## src/rtl/decoder_3x8_hs.sv

```systemverilog
// Registered N:2**N grant decoder with valid/ready accept and
// per-grant acknowledge or timeout release.
module decoder_3x8_hs #(
  parameter int N       = 3,
  parameter int TIMEOUT = 16
) (
  input  logic              clk,
  input  logic              rst,
  input  logic [N-1:0]      Y,
  input  logic              Vld,
  output logic              Rdy,
  output logic [2**N-1:0]   D,
  input  logic              Ack,
  output logic              Busy,
  output logic              Done,
  output logic              Tout,
  output logic [N-1:0]      Last
);

  localparam int W  = 2**N;
  localparam int CW = $clog2(TIMEOUT);
  localparam logic [CW-1:0] CNT_MAX = CW'(TIMEOUT - 1);
  localparam logic [W-1:0]  ONE     = {{(W-1){1'b0}}, 1'b1};

  typedef enum logic {
    IDLE,
    DRIVE
  } state_e;

  state_e          state_q, state_d;
  logic [N-1:0]    code_q, code_d;
  logic [CW-1:0]   cnt_q, cnt_d;
  logic [W-1:0]    d_q, d_d;
  logic            rdy_q, rdy_d;
  logic            busy_q, busy_d;
  logic            done_q, done_d;
  logic            tout_q, tout_d;
  logic [N-1:0]    last_q, last_d;

  always_ff @(posedge clk) begin
    if (rst) begin
      state_q <= IDLE;
      code_q  <= '0;
      cnt_q   <= '0;
      d_q     <= '0;
      rdy_q   <= 1'b0;
      busy_q  <= 1'b0;
      done_q  <= 1'b0;
      tout_q  <= 1'b0;
      last_q  <= '0;
    end else begin
      state_q <= state_d;
      code_q  <= code_d;
      cnt_q   <= cnt_d;
      d_q     <= d_d;
      rdy_q   <= rdy_d;
      busy_q  <= busy_d;
      done_q  <= done_d;
      tout_q  <= tout_d;
      last_q  <= last_d;
    end
  end

  always_comb begin
    state_d = state_q;
    code_d  = code_q;
    cnt_d   = cnt_q;
    d_d     = d_q;
    rdy_d   = rdy_q;
    busy_d  = busy_q;
    done_d  = 1'b0;
    tout_d  = 1'b0;
    last_d  = last_q;
    unique case (state_q)
      IDLE: begin
        rdy_d  = 1'b1;
        d_d    = '0;
        busy_d = 1'b0;
        // Rdy is low on the first cycle out of reset, so Vld is ignored there
        if (rdy_q && Vld) begin
          state_d = DRIVE;
          code_d  = Y;
          cnt_d   = '0;
          d_d     = ONE << Y;
          rdy_d   = 1'b0;
          busy_d  = 1'b1;
        end
      end
      DRIVE: begin
        if (Ack || cnt_q == CNT_MAX) begin
          state_d = IDLE;
          d_d     = '0;
          rdy_d   = 1'b1;
          busy_d  = 1'b0;
          last_d  = code_q;
          cnt_d   = '0;
          done_d  = Ack;
          tout_d  = !Ack;
        end else begin
          cnt_d = cnt_q + 1'b1;
        end
      end
      default: state_d = IDLE;
    endcase
  end

  assign Rdy  = rdy_q;
  assign D    = d_q;
  assign Busy = busy_q;
  assign Done = done_q;
  assign Tout = tout_q;
  assign Last = last_q;

endmodule

```

## config.mk

```make
export PLATFORM = ihp-sg13g2
export DESIGN_NAME = decoder_3x8_hs
export DESIGN_NICKNAME = d
export VERILOG_FILES = /design/src/rtl/decoder_3x8_hs.sv
export SDC_FILE = /design/constraint.sdc
export NUM_CORES = 1
export LEC_CHECK = 0
export BUFFER_PORTS_ARGS = -buffer_cell sg13g2_buf_2
export CAP_MARGIN = 20
export CORE_UTILIZATION = 50
export CTS_BUF_LIST = sg13g2_buf_16
export DETAILED_ROUTE_END_ITERATION = 8
export PLACE_DENSITY = 0.75
export SYNTH_ARGS = -nofsm -noshare
export SYNTH_HDL_FRONTEND = slang
export SYNTH_SLANG_ARGS = --single-unit
```

## constraint.sdc

```tcl
create_clock -name clk -period 0.9 [get_ports clk]
set_input_delay 0.27 -clock clk [delete_from_list [all_inputs] [get_ports clk]]
set_output_delay 0.27 -clock clk [all_outputs]
set_load 0.05 [all_outputs]
```

# After elaboration in Yosys (flattened, before gate mapping)
# Index checks and enable logic that the tools add are counted.
# totals
wordCells	36
register_bits	23
output_inout_bits	15
# classes
shifts	1
reduce_logical	6
bitwise_logic	2
muxes	14
addsub	1
eq_ne	3
# op_table
op	n
$mux 8	2
$pmux 8 s2	1
$mux 4	2
$pmux 4 s2	1
$shl 1x3->8 const A	1
$pmux 1 s2	3
$mux 1	5
$add 4x1->4 const B	1
$eq 4x4->1 const B	1
$reduce_and 2->1	2
$reduce_or 3->1	1
$ne 2x1->1 const B	1
$ne 2x2->1 const B	1
$not 1->1	2
$logic_and 1x1->1	1
$logic_not 1->1	1
$logic_or 1x1->1	1

# Depth between registers and ports, before layout
# Gate-level depths: netlist (run 1).
# depth
word_depth	4
ltp_mapped	6
ltp_nobuf	3

# Least setup slack after synthesis (run 1)
# OpenSTA, ideal clock, no wires.
# synth_path
path_type	reg-to-reg
from	register rdy_q, in the netlist Rdy
to	register d_q[3], in the netlist D[3]
path_stages_with_launch	6
required_time_ns	0.775
setup_ns	0.125
slack_ns	-0.058
path_buffers	2
arrival_ns	0.833
period_less_slack_ns	0.958
path_cell_list	dfrbpq_1 nand3b_1 buf_4 buf_8 or3_1 a21oi_2
# synth_between
elab_chain_len	3
# synth_lines
element	line	source
start: declaration	34	logic rdy_q, rdy_d;
start signal: assignment	56	rdy_q <= rdy_d;
$logic_and 1x1->1	80	if (rdy_q && Vld) begin
$mux 8	80	
$pmux 8 s2	74	unique case (state_q)
end signal: assignment	45	d_q <= '0;
end signal: assignment	55	d_q <= d_d;
end: declaration	33	logic [W-1:0] d_q, d_d;
# Every way passes these cells.
# A chain may end at the register's enable or synchronous reset.

# Worst setup path after layout (run 1)
# layout_path
from	register cnt_q[3]
to	register last_q[0], in the netlist Last[0]
# layout_between
elab_chain_len	3
# layout_lines
element	line	source
start: declaration	32	logic [CW-1:0] cnt_q, cnt_d;
start signal: assignment	54	cnt_q <= cnt_d;
$eq 4x4->1	90	if (Ack || cnt_q == CNT_MAX) begin
$logic_or 1x1->1	90	
$reduce_and 2->1 (no source line)	-	
end signal: assignment	60	last_q <= last_d;
end: declaration	38	logic [N-1:0] last_q, last_d;
# Every way passes these cells.

==> reports/metrics.yaml, run 1 <==
status: "completed"
worstSetupStartpointType: "register"
timing.final.ws_setup_ns: 0.0294
ys_warn_count: 1
io_buffers: 21
final_cell_mix: "buf_2 (29), tiehi (23), dfrbpq_1 (21)"
avgSynthCellArea_um2: 17.5
seq_area_frac_synth_pct: 52.3
dpl.hpwl_mm: 2.90
clk_latency_ns: 0.13
hold_path.class: "reg -> reg"
grt_max_degree: 9
intPower_mw: 2.28
ys_ff_latch: 23
antenna_found_initial: 0
cts.path.max_buffers: 2
max-cap-violations: 0
ant_nets: 0
wl_metal4_um: 76
numCtsBuffers: 5
clkTransAtPathRegs_ns: 0.02
die_h_um: 101
cts_sinks: 23
io_pins: 22
grt_use_total_pct: 5.74
tns_ns: 0
crit_required_ns: 0.91
syn_inst: 123
finClkSkew_ns: 0.00146
drive_gt1_share_pct: 25.8
reg2reg_from: "cnt_q[3]"
root_buffer: "buf_16"
diodes: 0
area_growth_syn_to_layout_pct: 30.2
drv_fanout: 0
cp_max_fo: 8
hold_start: "D[1]"
power_frac_seq_pct: 53.1
core.rowCount: 16
hold_violations: 0
taps: 0
powerDensity_mw_per_mm2: 961
max_freq_mhz: 1150
dr.first_iter.drc_count: 66
syn_area_mm2: 0.00215
swShare_pct: 15.2
nets: 194
worstMarginPinSlew_ns: 0.164
hold_end: "D[1]"
finalCritPeriodShare_pct: 96.7
synth.distinct_cells: 27
holdBufCountCts: 0
pre_cts_ws_ns: -0.0480
min_period_ns: 0.871
grt_pass1_vias: 1030
ir_drop_uv: 13300
overflow: 0
core_mm2: 0.00395
viasPerCell: 5.49
drv_slew: 0
pwr-share-clk_pct: 41.3
rrSetupSlack_ns: 0.03
worstPathArrival_ns: 0.88
remaining_drc_errors: 0
grt_pass1_wl_mm: 6.14
maxSlewHeadroom_pct: 93.5
hold_path_depth: 2
drt-pass1-iter-count: 4
place.gp.congestion: 0.475
cts_tree: "done"
die_area_mm2: 0.0101
htreeDepth: 2
route.metal3.wl_mm: 1.48
total_power_mw: 2.69
vias: 1022
wl_per_cell_um: 19.7
power.leakage_nw: 88.9
power.net_switching_mw: 0.409
reg2reg_depth: 4
end_kind: "register"
crit_type: "reg -> reg"
metal2_length_mm: 2.10
hold_ws_ns: 0.299
reg2reg_to: "Last[0]"
wl_mm: 3.66
finalSetupViolations: 0
power_frac_comb_pct: 5.5
final_common_cell: "buf_2"
start_util_pct: 54.5
fp.dieW_um: 101
## worst max path at each step
| stage | start | to | cells past startpoint | slack (ns) |
|---|---|---|---|---|
| finish | cnt_q[3] | Last[0] | 4 | 0.03 |
| global route | cnt_q[3] | Last[0] | 4 | -0.009 |
| CTS | cnt_q[3] | Last[0] | 4 | 0.03 |
| detailed placement | Vld | D[2] | 5 | -0.05 |
| global placement | Vld | D[3] | 6 | -0.05 |
| floorplan | Rdy | D[3] | 5 | 0.04 |
## registers in the layout, summed over array words and instances, names as in the netlist
register,flops
D,8
Rdy,1
state_q,1
Last,3
Tout,1
code_q,3
cnt_q,4
Done,1
Busy,1
## power groups by stage
stage	Combinational (mW)	Sequential [mW]	Clock, mW
3_5_place_dp	0.147	1.44	0
5_1_grt	0.167	1.43	1.17
2_1_floorplan	0.0867	1.46	0
4_1_cts	0.147	1.43	1.13
3_3_place_gp	0.143	1.44	0
6_report	0.149	1.43	1.11
## cells by family after synthesis
group           count (synthesis)  share of synthesized area (%)
simple gates                   64                           30.7
compound gates                 19                           8.76
flops                          23                           52.3
other cells                     1                          0.337
xor+xnor                        1                          0.674
buf+inv                        15                           7.25
## synth_stat cells
cell type / count / area, um2
and3_1: 2 / 25.4
nand2b_1: 2 / 18.1
o21ai_1: 2 / 18.1
buf_1: 2 / 14.5
inv_1: 7 / 38.1
tiehi: 1 / 7.26
nor2b_2: 1 / 12.7
buf_2: 2 / 18.1
or2_2: 2 / 21.8
buf_8: 3 / 70.8
a221oi_1: 1 / 14.5
xor2_1: 1 / 14.5
nor3_1: 3 / 27.2
or3_1: 5 / 63.5
nand2_1: 11 / 79.8
and2_1: 1 / 9.07
nand4_1: 7 / 76.2
buf_4: 1 / 14.5
or4_2: 6 / 98.0
nand3_1: 16 / 145
a21oi_1: 14 / 127
nor2b_1: 4 / 36.3
dfrbpq_1: 23 / 1130
and4_1: 1 / 14.5
nand3b_1: 2 / 25.4
nor2_1: 1 / 7.26
a21oi_2: 2 / 29.0
## layout make-up
cell class | instances | area (um2)
Clock inverter | 1 | 5.44
Sequential cell | 23 | 1130
Fill cell | 189 | 1140
Timing Repair Buffer | 43 | 372
Clock buffer | 5 | 227
Inverter | 7 | 38.1
Tie cell | 23 | 167
Multi-Input combinational cell | 84 | 864
## worst max-delay path, stage by stage (launching register included)
cell and delay (ns):
dfrbpq_1 0.21, nand4_1 0.18, buf_2 0.16, or3_1 0.16, nand4_1 0.04
## layer usage
metal | part of all wire [%] | vias to the layer above | GRT usage, %
Metal3 | 40 | 22 | 8.14
Metal4 | 2.1 | 0 | 0
Metal5 | 0 | - | 0
Metal1 | - | 561 | -
Metal2 | 58 | 439 | 15.8
## stage by stage
| step | util [%] | cells | instance area [um2] |
|---|---|---|---|
| after detailed placement | 64.8 | 179 | 2560 |
| after global routing | 71.0 | 186 | 2800 |
| after global placement | 64.8 | 179 | 2560 |
| after floorplan | - | 145 | 2320 |
| after CTS | 70.7 | 185 | 2790 |
| final | 71.0 | 186 | 2800 |
## repair_timing
action / CTS / global route
setup endpoints to repair: 0 / 9
resized for setup: 0 / 2
setup buffers: 0 / 1
No activity file was read; power rests on OpenSTA's default activity.
==> run 2: changes to the inputs <==
CORE_MARGIN = 20   (was not set)
==> run 2 against run 1 <==
- sequential power about the same
- clock power about the same
- power increased by 0.11%
- first-iteration DRC count increased by 56%
- largest cell class unchanged
- largest power group unchanged
- non-clock buffer count decreased by 1
- register-to-register slack hardly changed
- highest routed layer unchanged
- count of clock-buffer cells in the layout is the same
- critical path depth unchanged
- setup slack worse by 0.00053 ns
==> reports/metrics.yaml, run 2 (synthesis gave the netlist of run 1 again) <==
finalCritPeriodShare_pct: 96.8
finalSetupViolations: 0
start_util_pct: 54.5
ir_drop_uv: 6050
finClkSkew_ns: 0.000530
largest_reg_flops: 8
grt_pass1_wl_mm: 6.29
numCtsBuffers: 5
core_mm2: 0.00395
io_buffers: 21
placed_area_mm2: 0.00255
clk_latency_ns: 0.13
drv_fanout: 0
cts_tree: "done"
cp_max_fo: 6
io_pins: 22
swShare_pct: 15.3
total_power_mw: 2.70
die_area_mm2: 0.0112
dr.first_iter.drc_count: 103
finalInstanceArea_mm2: 0.00283
drt-pass1-iter-count: 4
wl_mm: 3.98
final_cell_mix: "buf_2 (25), tiehi (23), dfrbpq_1 (20)"
grt_max_degree: 9
vias: 1103
htreeDepth: 2
max_freq_mhz: 1150
dpl.hpwl_mm: 3.06
end_kind: "register"
rrSetupSlack_ns: 0.03
max-cap-violations: 0
viasPerCell: 5.96
fp.dieW_um: 106
intPower_mw: 2.28
drv_slew: 0
wl_metal4_um: 417
cts_sinks: 23
area_growth_syn_to_layout_pct: 31.3
drive_gt1_share_pct: 28.1
grt_use_total_pct: 5.26
reg2reg_to: "D[5]"
reg2reg_depth: 4
remaining_drc_errors: 0
ant_nets: 0
die_h_um: 106
taps: 0
tns_ns: 0
metal2_length_mm: 1.99
pwr-share-clk_pct: 41.2
hold_start: "cnt_q[3]"
place.gp.congestion: 0.505
worstPathArrival_ns: 0.88
maxSlewHeadroom_pct: 92.4
overflow: 0
route.metal3.wl_mm: 1.57
diodes: 0
worstMarginPinSlew_ns: 0.190
cts.path.max_buffers: 2
min_period_ns: 0.871
final_common_cell: "buf_2"
clkTransAtPathRegs_ns: 0.02
hold_path_depth: 1
power_frac_comb_pct: 5.7
powerDensity_mw_per_mm2: 954
power.net_switching_mw: 0.413
crit_required_ns: 0.91
wl_per_cell_um: 21.5
reg2reg_from: "state_q"
core.rowCount: 16
antenna_found_initial: 0
register_area_mm2: 0.00113
fill_cells: 182
hold_path.class: "reg -> reg"
multiInputGateArea_um2: 891
status: "completed"
root_buffer: "buf_16"
hold_end: "Tout"
worstSetupStartpointType: "register"
rsz0062_at_grt: "true"
hold_violations: 0
holdBufCountCts: 0
crit_type: "reg -> reg"
power.leakage_nw: 87.9
grt_pass1_vias: 1041
power_frac_seq_pct: 53.1
nets: 193
[run 2: changes by cell type in the layout (fill, tap and decap cells not counted), sizes merged]
cell	previous run	this run
buf	48	47
[run 2: per-layer routing]
layer | up-vias | global-route usage, % | part of all wire [%]
Metal2 | 482 | 14.3 | 50
Metal4 | 0 | 0.401 | 10
Metal5 | - | 0 | 0
Metal3 | 63 | 7.34 | 39
Metal1 | 558 | - | -
[run 2: timing repair]
action                     in CTS  in global routing
setup buffers                   0                  1
setup endpoints to repair       0                 16
gates resized for setup         0                 11
[run 2: layout make-up]
cell class                      instances  share of cell area (%)
Tie cell                               23                    5.90
Sequential cell                        23                    40.1
Multi-Input combinational cell         84                    31.5
Clock buffer                            5                    8.02
Clock inverter                          1                   0.193
Timing Repair Buffer                   42                    12.9
Inverter                                7                    1.41
[run 2: how the worst max path moves through the flow]
stage | startpoint | cells after the start | slack, ns | endpoint
after floorplan | Rdy | 5 | 0.04 | D[3]
after global placement | Vld | 5 | -0.07 | D[5]
after detailed placement | Vld | 5 | -0.09 | D[5]
after CTS | state_q | 4 | 0.003 | D[5]
after global routing | state_q | 4 | -0.02 | D[5]
final | state_q | 4 | 0.03 | D[5]
[run 2: worst max-delay path, stage by stage, from the launching register on]
cell	delay (ns)
dfrbpq_2	0.19
nand3b_1	0.15
buf_4	0.12
or4_2	0.21
a21oi_2	0.06
[run 2: power by group through the flow]
stage	sequential [mW]	combinational, mW	clock (mW)
6_report	1.43	0.153	1.11
3_3_place_gp	1.44	0.142	0
4_1_cts	1.43	0.148	1.13
5_1_grt	1.43	0.166	1.16
2_1_floorplan	1.46	0.0867	0
3_5_place_dp	1.44	0.146	0
[run 2: through the flow]
step           hold WS, ns  instances  worst slack (ns)  utilization (%)
2_1_floorplan        0.278        145            0.0385                -
3_3_place_gp         0.291        178           -0.0750             64.5
3_5_place_dp         0.297        178           -0.0926             64.5
4_1_cts              0.303        184           0.00264             70.4
5_1_grt              0.317        185           -0.0160             71.6
6_report             0.301        185            0.0289             71.6
==> run 3: changes to the inputs <==
CORE_MARGIN = 22   (was 20)
CORE_UTILIZATION = 45   (was 50)
PLACE_DENSITY = 0.68   (was 0.75)
==> run 3 against run 2 <==
- routed wire length grew 2.0%
- combinational power grew 6%
- register-to-register slack is essentially flat
- design area grew 1.4%
- sequential power is essentially flat
- critical path depth is the same
- largest cell class unchanged
==> reports/metrics.yaml, run 3 (synthesis gave the netlist of run 1 again) <==
status: "completed"
ant_nets: 0
die_h_um: 113
max-cap-violations: 0
cts.path.max_buffers: 2
diodes: 0
reg2reg_from: "state_q"
io_pins: 22
highest_layer: "Metal4"
antenna_found_initial: 0
drt-pass1-iter-count: 4
finalInstanceArea_mm2: 0.00287
core.rowCount: 18
tns_ns: 0
nets: 195
worstSetupStartpointType: "register"
final_cell_mix: "buf_2 (29), tiehi (23), dfrbpq_1 (21)"
hold_path.class: "reg -> reg"
hold_violations: 0
fin_util_pct: 61.4
cp_max_fo: 8
final_common_cell: "buf_2"
powerDensity_mw_per_mm2: 943
finalCritPeriodShare_pct: 97.5
maxSlewHeadroom_pct: 90.5
place_inst: 180
root_buffer: "buf_16"
wl_per_cell_um: 21.7
ir_drop_uv: 14800
crit_type: "reg -> reg"
end_kind: "register"
worstMarginPinSlew_ns: 0.237
overflow: 0
cts_tree: "done"
start_util_pct: 46.1
wl_mm: 4.05
clkTransAtPathRegs_ns: 0.02
dr.first_iter.drc_count: 38
placed_area_mm2: 0.00258
grt_max_degree: 9
power.leakage_nw: 127
rsz0062_at_grt: "true"
vias: 1033
dpl.hpwl_mm: 3.17
place.gp.congestion: 0.509
fp.dieW_um: 113
remaining_drc_errors: 0
finClkSkew_ns: 0.00133
cts_sinks: 23
drive_gt1_share_pct: 29.9
min_period_ns: 0.877
drv_fanout: 0
io_buffers: 21
path_delay_family: "simple AND/OR/NAND/NOR gates"
core_mm2: 0.00467
finalSetupViolations: 0
grt_pass1_vias: 1073
path_buf_inv: 1
largest_reg_flops: 8
numCtsBuffers: 5
htreeDepth: 2
cp-startpoint: "state_q"
slowest_delay_ns: 0.21
crit_required_ns: 0.90
route.metal3.wl_mm: 1.67
area_growth_syn_to_layout_pct: 33.1
crit_path_cell_trace: "nand3b_1 > buf_4 > or4_2 > a21oi_2"
worstPathArrival_ns: 0.88
max_freq_mhz: 1140
instances_no_fill: 187
viasPerCell: 5.52
grt_pass1_wl_mm: 6.54
drv_slew: 0
wl_metal4_um: 59
die_area_mm2: 0.0128
slowest_stage: "or4_2"
taps: 0
hold_start: "cnt_q[3]"
grt_use_total_pct: 4.70
clk_latency_ns: 0.13
metal2_length_mm: 2.32
-- run 3: final timing paths --
| check | endpoint | slack [ns] | cells after the start |
|---|---|---|---|
| worst max-delay path | D[6] | 0.02 | 4 |
| worst min register to register | Tout | 0.30 | 1 |
| worst max register to register | D[6] | 0.02 | 4 |
| worst min-delay path | Tout | 0.30 | 1 |
-- run 3: area by class of cell --
class,instances,area (um2)
tie,23,167
sequential,23,1130
clock buffer,5,227
inverter,7,38.1
multi-input combinational,84,896
clock inverter,1,5.44
timing repair buffer,44,403
fill,258,1800
-- run 3: what timing repair did --
| action | CTS | global route |
|---|---|---|
| setup endpoints to repair | 0 | 14 |
| hold buffers | 0 | 0 |
| setup buffers | 0 | 1 |
| resized for setup | 0 | 12 |
-- run 3: metrics by stage --
stage          total power [mW]  worst slack, ns  hold slack, ns
4_1_cts                    2.71           0.0163           0.308
3_3_place_gp               1.59          -0.0943           0.296
2_1_floorplan              1.55           0.0385           0.278
5_1_grt                    2.77          -0.0404           0.316
3_5_place_dp               1.59           -0.114           0.297
6_report                   2.70           0.0225           0.302
-- run 3: per-layer routing --
metal / up-vias / track usage (%)
Metal3: 14 / 6.55
Metal1: 564 / -
Metal5: - / 0
Metal2: 455 / 13.1
Metal4: 0 / 0
-- run 3: worst reg2reg max path, stage delays in order, from the launching register on --
cell and delay (ns):
dfrbpq_1 0.17, nand3b_1 0.16, buf_4 0.13, or4_2 0.21
a21oi_2 0.07
-- run 3: power breakdown --
part	internal, mW	switching, mW	total (mW)
Sequential	1.42	0.00857	1.43
Clock	0.811	0.303	1.11
Combinational	0.0580	0.104	0.162
Total	2.29	0.416	2.70
